--- config.mk ---
export PLATFORM = ihp-sg13g2
export DESIGN_NAME = fft_output_reorder_flat
export DESIGN_NICKNAME = d
export VERILOG_FILES = /design/src/rtl/fft_output_reorder_pkg.sv /design/src/rtl/fft_output_reorder_if.sv /design/src/rtl/fft_output_reorder_bank.sv /design/src/rtl/fft_output_reorder.sv /design/src/flat_wrapper.sv
export SDC_FILE = /design/constraint.sdc
export NUM_CORES = 1
export LEC_CHECK = 0
export ABC_AREA = 1
export BUFFER_PORTS_ARGS = -buffer_cell sg13g2_buf_4
export CAP_MARGIN = 20
export CELL_PAD_IN_SITES_DETAIL_PLACEMENT = 1
export CELL_PAD_IN_SITES_GLOBAL_PLACEMENT = 1
export CORE_ASPECT_RATIO = 2
export CORE_MARGIN = 30
export CORE_UTILIZATION = 55
export CTS_CLUSTER_DIAMETER = 50
export CTS_CLUSTER_SIZE = 5
export DETAILED_ROUTE_END_ITERATION = 12
export PLACE_DENSITY_LB_ADDON = 0.08
export REMOVE_ABC_BUFFERS = 1
export SLEW_MARGIN = 25
export SYNTH_ARGS = -nofsm -noshare
export SYNTH_HDL_FRONTEND = slang
export SYNTH_SLANG_ARGS = --single-unit
--- constraint.sdc ---
create_clock -name clk -period 2.15 [get_ports clk]
set_input_delay 0.215 -clock clk [delete_from_list [all_inputs] [get_ports clk]]
set_output_delay 0.215 -clock clk [all_outputs]
set_load 0.01 [all_outputs]
--- src/rtl/fft_output_reorder_pkg.sv ---
// Shared constants, sample type and bit-reversal helper for the 16-point FFT
// output reorder path.
package fft_pkg;

  localparam int unsigned DW    = 32;
  localparam int unsigned N     = 16;
  localparam int unsigned LOG2N = 4;
  localparam int unsigned PAIRS = N / 2;

  typedef struct packed {
    logic [15:0] re;
    logic [15:0] im;
  } sample_t;

  function automatic logic [LOG2N-1:0] bitrev4(input logic [LOG2N-1:0] x);
    return {x[0], x[1], x[2], x[3]};
  endfunction

endpackage

--- src/rtl/fft_output_reorder_if.sv ---
// Handshake bundle for fft_output_reorder.
//   in_valid/in_ready/in_pair/in_d0/in_d1 : butterfly pair input
//   out_valid/out_ready/out_data/out_idx/out_last : natural-order stream
//   dup_err : pulse on a repeated pair index within one frame
// slave = the reorder block, master = its environment.
interface fft_output_reorder_if;
  import fft_pkg::*;

  logic                 in_valid;
  logic                 in_ready;
  logic [2:0]           in_pair;
  logic [DW-1:0]        in_d0;
  logic [DW-1:0]        in_d1;
  logic                 out_valid;
  logic                 out_ready;
  logic [DW-1:0]        out_data;
  logic [LOG2N-1:0]     out_idx;
  logic                 out_last;
  logic                 dup_err;

  modport slave (
    input  in_valid, in_pair, in_d0, in_d1, out_ready,
    output in_ready, out_valid, out_data, out_idx, out_last, dup_err
  );

  modport master (
    output in_valid, in_pair, in_d0, in_d1, out_ready,
    input  in_ready, out_valid, out_data, out_idx, out_last, dup_err
  );

endinterface

--- src/rtl/fft_output_reorder_bank.sv ---
// One 16-sample frame bank: two-address write (a whole butterfly pair per
// cycle) and one combinational read port.
//   clk      : clock
//   we       : write both addresses this edge
//   wa0/wd0  : first write address/data
//   wa1/wd1  : second write address/data
//   ra/rd    : read address / combinational read data
module fft_reorder_bank
  import fft_pkg::*;
(
  input  logic             clk,
  input  logic             we,
  input  logic [LOG2N-1:0] wa0,
  input  logic [LOG2N-1:0] wa1,
  input  sample_t          wd0,
  input  sample_t          wd1,
  input  logic [LOG2N-1:0] ra,
  output sample_t          rd
);

  sample_t mem [N];

  always_ff @(posedge clk) begin
    if (we) begin
      mem[wa0] <= wd0;
      mem[wa1] <= wd1;
    end
  end

  assign rd = mem[ra];

endmodule

--- src/rtl/fft_output_reorder.sv ---
// Collects the eight final-stage butterfly pairs of a 16-point FFT (bit-
// reversed positions, any pair order) into a ping-pong frame buffer and
// streams each frame out in natural order X[0]..X[15].
//   clk  : clock, rising edge
//   rst  : synchronous, active-low reset
//   bus  : pair input, natural-order output stream and dup_err (slave side)
module fft_output_reorder
  import fft_pkg::*;
(
  input  logic                clk,
  input  logic                rst,
  fft_output_reorder_if.slave bus
);

  logic             wr_bank;
  logic             rd_bank;
  logic [1:0]       full;
  logic [PAIRS-1:0] pair_mask;
  logic [LOG2N-1:0] rd_cnt;
  logic             dup_err_q;

  logic             accept;
  logic             complete;
  logic             rd_fire;
  logic             rd_done;
  logic [PAIRS-1:0] mask_set;
  logic [LOG2N-1:0] wa0;
  logic [LOG2N-1:0] wa1;
  logic [1:0]       we;
  sample_t          rd_data [2];

  always_comb begin
    accept   = bus.in_valid & ~full[wr_bank];
    mask_set = pair_mask | (PAIRS'(1) << bus.in_pair);
    complete = accept & (&mask_set);
    rd_fire  = full[rd_bank] & bus.out_ready;
    rd_done  = rd_fire & (rd_cnt == LOG2N'(N - 1));
    // Position 2k has bit 0 clear, so its reversed index has bit 3 clear
    // and the partner position 2k+1 lands exactly 8 entries higher.
    wa0      = bitrev4({bus.in_pair, 1'b0});
    wa1      = {1'b1, wa0[2:0]};
    // Writes are held off during reset so a frame never starts there.
    we[0]    = accept & rst & ~wr_bank;
    we[1]    = accept & rst & wr_bank;
  end

  for (genvar b = 0; b < 2; b++) begin : g_bank
    fft_reorder_bank u_bank (
      .clk (clk),
      .we  (we[b]),
      .wa0 (wa0),
      .wa1 (wa1),
      .wd0 (bus.in_d0),
      .wd1 (bus.in_d1),
      .ra  (rd_cnt),
      .rd  (rd_data[b])
    );
  end

  always_ff @(posedge clk) begin
    if (!rst) begin
      wr_bank   <= 1'b0;
      rd_bank   <= 1'b0;
      full      <= '0;
      pair_mask <= '0;
      rd_cnt    <= '0;
      dup_err_q <= 1'b0;
    end else begin
      dup_err_q <= accept & pair_mask[bus.in_pair];
      if (accept) begin
        if (complete) begin
          full[wr_bank] <= 1'b1;
          wr_bank       <= ~wr_bank;
          pair_mask     <= '0;
        end else begin
          pair_mask <= mask_set;
        end
      end
      // A completing write and a finishing drain always target different
      // banks, so both full-bit updates can land on the same edge.
      if (rd_fire) begin
        rd_cnt <= rd_cnt + 1'b1;
        if (rd_done) begin
          full[rd_bank] <= 1'b0;
          rd_bank       <= ~rd_bank;
        end
      end
    end
  end

  assign bus.in_ready  = ~full[wr_bank];
  assign bus.out_valid = full[rd_bank];
  assign bus.out_data  = full[rd_bank] ? rd_data[rd_bank] : '0;
  assign bus.out_idx   = rd_cnt;
  assign bus.out_last  = full[rd_bank] & (rd_cnt == LOG2N'(N - 1));
  assign bus.dup_err   = dup_err_q;

endmodule

--- src/flat_wrapper.sv ---
// flat-port wrapper written by rule: the top's interface ports become plain ports
module fft_output_reorder_flat import fft_pkg::*;
  (clk, rst, bus_in_valid, bus_in_pair, bus_in_d0, bus_in_d1, bus_out_ready, bus_in_ready, bus_out_valid, bus_out_data, bus_out_idx, bus_out_last, bus_dup_err);
  fft_output_reorder_if bus_i ();
  input  logic clk;
  input  logic rst;
  input wire logic [$bits(bus_i.in_valid)-1:0] bus_in_valid;
  input wire logic [$bits(bus_i.in_pair)-1:0] bus_in_pair;
  input wire logic [$bits(bus_i.in_d0)-1:0] bus_in_d0;
  input wire logic [$bits(bus_i.in_d1)-1:0] bus_in_d1;
  input wire logic [$bits(bus_i.out_ready)-1:0] bus_out_ready;
  output wire logic [$bits(bus_i.in_ready)-1:0] bus_in_ready;
  output wire logic [$bits(bus_i.out_valid)-1:0] bus_out_valid;
  output wire logic [$bits(bus_i.out_data)-1:0] bus_out_data;
  output wire logic [$bits(bus_i.out_idx)-1:0] bus_out_idx;
  output wire logic [$bits(bus_i.out_last)-1:0] bus_out_last;
  output wire logic [$bits(bus_i.dup_err)-1:0] bus_dup_err;
  assign bus_i.in_valid = bus_in_valid;
  assign bus_i.in_pair = bus_in_pair;
  assign bus_i.in_d0 = bus_in_d0;
  assign bus_i.in_d1 = bus_in_d1;
  assign bus_i.out_ready = bus_out_ready;
  assign bus_in_ready = bus_i.in_ready;
  assign bus_out_valid = bus_i.out_valid;
  assign bus_out_data = bus_i.out_data;
  assign bus_out_idx = bus_i.out_idx;
  assign bus_out_last = bus_i.out_last;
  assign bus_dup_err = bus_i.dup_err;
  fft_output_reorder u_core (.clk(clk), .rst(rst), .bus(bus_i));
endmodule
Word level (Yosys, flattened, before mapping)
Memory sizes are Yosys's and may differ from the RTL's. A register that Yosys moved wholly into a read port is not among the register bits.
Cells that the tools add are included.
{ "classes": {"n_addsub": 1, "mul": 0, "n_div": 0, "order_cmp": 6, "eq_ne": 1, "n_shift": 1, "n_mux": 28, "n_bitwise": 17, "n_reduce_logical": 5} }
{ "ops": {"columns": ["cell", "n"], "rows": [
  ["two-way mux 32 bit", 4],
  ["two-way mux 4 bit", 4],
  ["two-way mux 1 bit", 11],
  ["two-way mux 2 bit", 5],
  ["AND 1 bit", 9],
  ["two-way mux 8 bit", 1],
  ["bitwise OR 8 bit", 1],
  ["AND reduction 8 bit", 1],
  ["<< shifter 1 x 3 -> 8 bit (first input constant)", 1],
  ["adder 4 x 1 -> 4 bit (second input constant)", 1],
  ["equality test 4 bit (second input constant)", 1],
  ["< comparator 1 x 2 -> 1 bit (second input constant)", 2],
  ["< comparator 3 x 4 -> 1 bit (second input constant)", 1],
  ["AND reduction 2 bit", 2],
  ["binary-select mux 1 bit (select 3 bit)", 1],
  ["inverter 1 bit", 3],
  ["AND 2 bit", 1],
  ["demux 1 bit (select 1 bit)", 2],
  [">= comparator 1 bit (second input constant)", 2],
  [">= comparator 2 bit (second input constant)", 1],
  ["logical AND 1 bit", 2],
  ["inverter 1 -> 2 bit", 1],
  ["inverter 2 bit", 1],
  ["bitwise OR 2 bit", 1]
]} }
{ "totals": {"ff_bits": 17, "latch_bits": 0, "mem_bits_rw": 1024, "mem_bits_ro": 0, "inputBits": 71, "out_inout_bits": 40, "word_cells": 67, "n_memories": 2} }
{ "memory_table": {"columns": ["memory", "words", "width", "rd", "rd_ports_with_merged_regs", "write_ports", "line", "source"], "rows": [
  ["u_core.g_bank[0].u_bank.mem", 16, 32, 1, 1, 2, "fft_output_reorder_bank.sv:21", "sample_t mem [N];"],
  ["u_core.g_bank[1].u_bank.mem", 16, 32, 1, 1, 2, "fft_output_reorder_bank.sv:21", null]
]} }

Longest topological paths before layout
{ "logic_depth": {"depth_word": 11, "mapped_depth": 16, "mapped_depth_nobuf": 10} }

By module
A second synthesis with hierarchy kept.
{ "hier_totals": {"cells_unflattened": 9587, "area_unflattened_um2": 122279.3} }
{ "by_module_without_submodules": {"columns": ["module", "instances", "cells_each", "area_per_inst_um2", "seq_area_each_um2"], "rows": [
  ["fft_reorder_bank (u_core.g_bank[0].u_bank)", 1, 4692, 60103.6, 25082.3],
  ["fft_reorder_bank (u_core.g_bank[1].u_bank)", 1, 4657, 59555.7, 25082.3],
  ["fft_output_reorder", 1, 238, 2620.0, 832.8]
]} }

Least setup slack after synthesis
No wires, ideal clock.
{ "synth_path": {"kind": "register -> register", "startpoint": "register u_core.wr_bank", "endpoint": "memory u_core.g_bank[1].u_bank.mem[5][0] in the netlist's numbering", "setup_time_ns": 0.128, "arrival_ns": 1.284, "t_required_ns": 2.022, "setup_slack_ns": 0.737, "path_stages_with_launch": 15, "n_path_buf": 7, "period_less_slack_ns": 1.413, "cell_sequence": "dfrbpq_1 buf_8 o21ai_1 nand2_2 buf_8 nor2_2 buf_8 inv_8 nor2_2 buf_8 nand2_2 buf_8 buf_16 buf_16 o21ai_1"} }
{ "synth_lines": {"columns": ["element", "line", "source"], "rows": [
  ["start: declaration", "fft_output_reorder.sv:15", "logic wr_bank;"],
  ["start signal: assignment", "fft_output_reorder.sv:73", "wr_bank <= ~wr_bank;"],
  ["end: declaration", "fft_output_reorder_bank.sv:21", null]
]} }

==> out/summary.txt <==
=================================================================================
Routed length on Metal3                                                  91700 um
Number of antenna violations at the first check in global routing               2
Site row count                                                                160
Arrival time reported for the critical path endpoint                      1.80 ns
Seq/Total Area, Yosys                                                       0.504
Worst min-delay path category                                        input pin to register
Capturing point of the worst reg2reg path                            u_core.g_bank[1].u_bank.mem[10][22]
WS Path Type                                                         register to output pin
Pins Over Slew Limit                                                            0
Floorplan die height                                                       667 um
Number of cells on the worst hold path                                          3
Net count, final                                                             8009
Die outline area                                                     243000 sq um
Number of global-route vias before repair                                   47700
Start point of the worst hold path                                   bus_in_d1[9]
Source-to-sink clock delay at the later pin of the worst-skew pair        0.43 ns
RSZ-0062 raised after global routing                                          yes
Syn_area_per_cell                                                      16.7 sq um
Worst IR drop on VDD                                                      14.2 mV
Fraction of power consumed by the clock network                             0.442
Upper clock frequency limit                                               497 MHz
Global-route wire length before repair                                  361000 um
Drt drc                                                                         0
Ys Warns                                                                        1
CTS Root Cell                                                              buf_16
Post-Route WL                                                           246000 um
Placement-stage cell area                                            108000 sq um
Largest stage delay, worst path                                           0.24 ns
Final weighted congestion in routability-driven placement                   0.494
Required time of the critical path                                        1.93 ns
Main flop type after synthesis                                           dfrbpq_1
Instance count of the mapped netlist                                         6065
Result of the run                                                    finished with violations
Max cap viols                                                                   0
Critical Path, Cell by Cell                                          inv_8, buf_16, buf_16, buf_2, a21oi_1, o21ai_1, nand2_1, nand2_1, nand3_1, nand2_1, nor2_1, nor2_2, buf_4
Sum of overflow across all layers after global routing                          0
Area of the mapped netlist                                           101000 sq um
Via-to-Cell Ratio                                                            5.96
Final core area utilization                                                 0.673
Total GRT Usage                                                             0.127
Leak pwr                                                                  3810 nW
Initial cell density of the core                                            0.553
Area growth from synthesis to layout                                        21.6%
Power per unit of standard cell area                                  474 nW/um^2
Clock sink count                                                             1045
Nature of the critical path startpoint                                   register
Slowest cell on the critical path                                        dfrbpq_2
Worst-path clk slew                                                       0.02 ns
Smallest hold slack                                                     0.0649 ns
Buffering stage count on the worst path with inverters included                 5
Drt first-iter violations                                                    2760
Cell family with the largest share of critical-path delay            buffers and inverters
CTS buffer count                                                              259
Most frequent cell on the critical path                                   nand2_1
Number of flip-flops and latches in the synthesized netlist                  1045
Die width                                                                  364 um
Setup slack on the worst flop-to-flop path                                0.25 ns
Proportion of layout cells with a drive suffix above 1                      0.176
Pre-Repair DR Iteration Count                                                   5
Final Instance Area                                                  123000 sq um
Maximum number of pins on one net before global-route repair                   17
Total instance count after detailed placement                                7614
Number of max-fanout violations in the final report                             1
Logic gate share of total power                                             0.050
End of the worst hold path                                           u_core.g_bank[1].u_bank.mem[12][9]
Register-to-Register Path Depth                                                 9
Placeable Area                                                       183000 sq um
FF-to-FF Start                                                       u_core.wr_bank
Number of primary I/O pins                                                    111
Count of buffers from port buffering                                          110
Net switching power                                                       9.98 mW
Detailed Place HPWL                                                     175000 um
Sum of routed wire segments on Metal2                                   143000 um
Period utilisation layout                                                   0.936
Post-layout min period                                                    2.01 ns
Detailed-route via count                                                    47400
Post-detailed-route wirelength per cell                                   30.9 um
CTS H-tree lvls                                                                 5
Cell internal pwr                                                         48.6 mW
Clock tree from TritonCTS                                                   built
Final std cells w/o fill                                                     7953
Metal4 routed WL                                                         11600 um
Tapcells                                                                        0
# setup viols final                                                             0
Max_slew headroom                                                           0.802
Fraction of power consumed by sequential logic                              0.508
Maximum clock path buffer count                                                 4
TNS Setup                                                                    0 ns
Final Hold Viols                                                                0
Proportion of total power due to net switching                              0.170
Critical Path End Type                                                 output pin
Violated checks                                                      max-fanout violations
Skew final                                                              0.0176 ns
Max FO, Critical Path                                                           8
Synth unique cells                                                             28
Post-detailed-route count of antenna-violating nets                             0
Ant. Diodes                                                                     0
Transition at the pin with the smallest max-transition slack             0.497 ns
=================================================================================
[stage by stage]
stage / setup slack [ns] / power, mW
floorplan: -15.15 / 31.6
global placement: 0.307 / 32.3
detailed placement: 0.217 / 32.5
CTS: -0.0583 / 58.4
global route: -0.0783 / 59.8
finish: 0.137 / 58.5
[repair_timing]
| item | in CTS | in global routing |
|---|---|---|
| hold endpoints to repair | 115 | 1 |
| hold buffers | 51 | 1 |
| endpoints found under the setup margin | 32 | 32 |
| pin swaps | 13 | 88 |
| gates resized for setup | 182 | 288 |
| setup buffers | 0 | 13 |
[area by class of cell]
cell class | instances | area, sq um
Clock buffer | 273 | 12400
Clock inverter | 3 | 20.0
Fill cell | 11600 | 60000
Inverter | 336 | 1880
Multi-Input combinational cell | 4136 | 37000
Sequential cell | 1045 | 51200
Tie cell | 1045 | 7580
Timing Repair Buffer | 1115 | 13400
[cell usage after synthesis, types with 54 or more instances]
library cell,number,area share
inv_1,332,0.018
nand2_1,1008,0.072
o21ai_1,1200,0.11
a21oi_1,233,0.021
nand3b_1,100,0.013
nand2_2,497,0.053
nor2_1,181,0.013
dfrbpq_1,1045,0.50
buf_4,54,0.0077
nand3_1,528,0.047
buf_16,176,0.079
buf_1,158,0.011
buf_2,135,0.012
nand2b_1,331,0.030
[logic make-up after synthesis]
family                 synth area share
AND/OR/NAND/NOR                   0.233
AO/OA/AOI/OAI                     0.129
flip-flops                        0.504
buffers and inverters             0.134
other                         0.0000715
[flip-flops by register name, indices dropped and copies added (netlist names), named ones only]
register,cells
u_core.pair_mask,8
u_core.full,2
u_core.rd_bank,1
u_core.g_bank.u_bank.mem,1024
u_core.bus.dup_err,1
u_core.wr_bank,1
u_core.bus.out_idx,4
[worst max path at each step]
stage | to | slack, ns | cells past startpoint | from
after floorplan | bus_out_data[10] | -15.15 | 7 | register
final | bus_out_data[29] | 0.14 | 13 | register
after global routing | bus_out_data[1] | -0.08 | 14 | register
after global placement | u_core.g_bank[1].u_bank.mem[10][22] | 0.31 | 9 | u_core.wr_bank
after CTS | bus_out_data[0] | -0.06 | 12 | register
after detailed placement | bus_out_data[4] | 0.22 | 13 | register
[power groups by stage]
stage / logic, mW / clock network, mW / registers (mW)
4_1_cts: 2.79 / 25.9 / 29.7
3_5_place_dp: 2.65 / 0 / 29.9
2_1_floorplan: 1.98 / 0 / 29.6
3_3_place_gp: 2.51 / 0 / 29.8
6_report: 2.91 / 25.9 / 29.8
5_1_grt: 3.28 / 26.7 / 29.9
[worst min-delay path, delay by kind of cell]
kind	cells	cell delay, ns
AO/OA/AOI/OAI	1	0.08
buffers and inverters	2	0.16
[placed cells by master, fill, tap and decap left out]
cell	instances
a21oi_1	220
a21oi_2	13
a22oi_1	5
and2_1	1
and3_1	1
buf_1	520
buf_16	295
buf_2	184
buf_4	204
buf_8	133
dfrbpq_1	1042
dfrbpq_2	3
dlygate4sd3_1	52
inv_1	330
inv_2	3
inv_4	4
inv_8	2
nand2_1	999
nand2_2	506
nand2b_1	331
nand3_1	528
nand3b_1	100
nand4_1	4
nor2_1	149
nor2_2	36
nor2b_1	6
nor2b_2	5
nor3_1	15
nor3_2	13
o21ai_1	1200
or2_1	4
tiehi	1045
[layer usage]
layer,up-vias,track usage,share of wire
Metal2,22500,0.343,0.58
Metal3,1404,0.175,0.37
Metal5,-,0,0.000094
Metal1,23500,-,-
Metal4,4,0.00600,0.047
(Power assumes the default switching activity.)
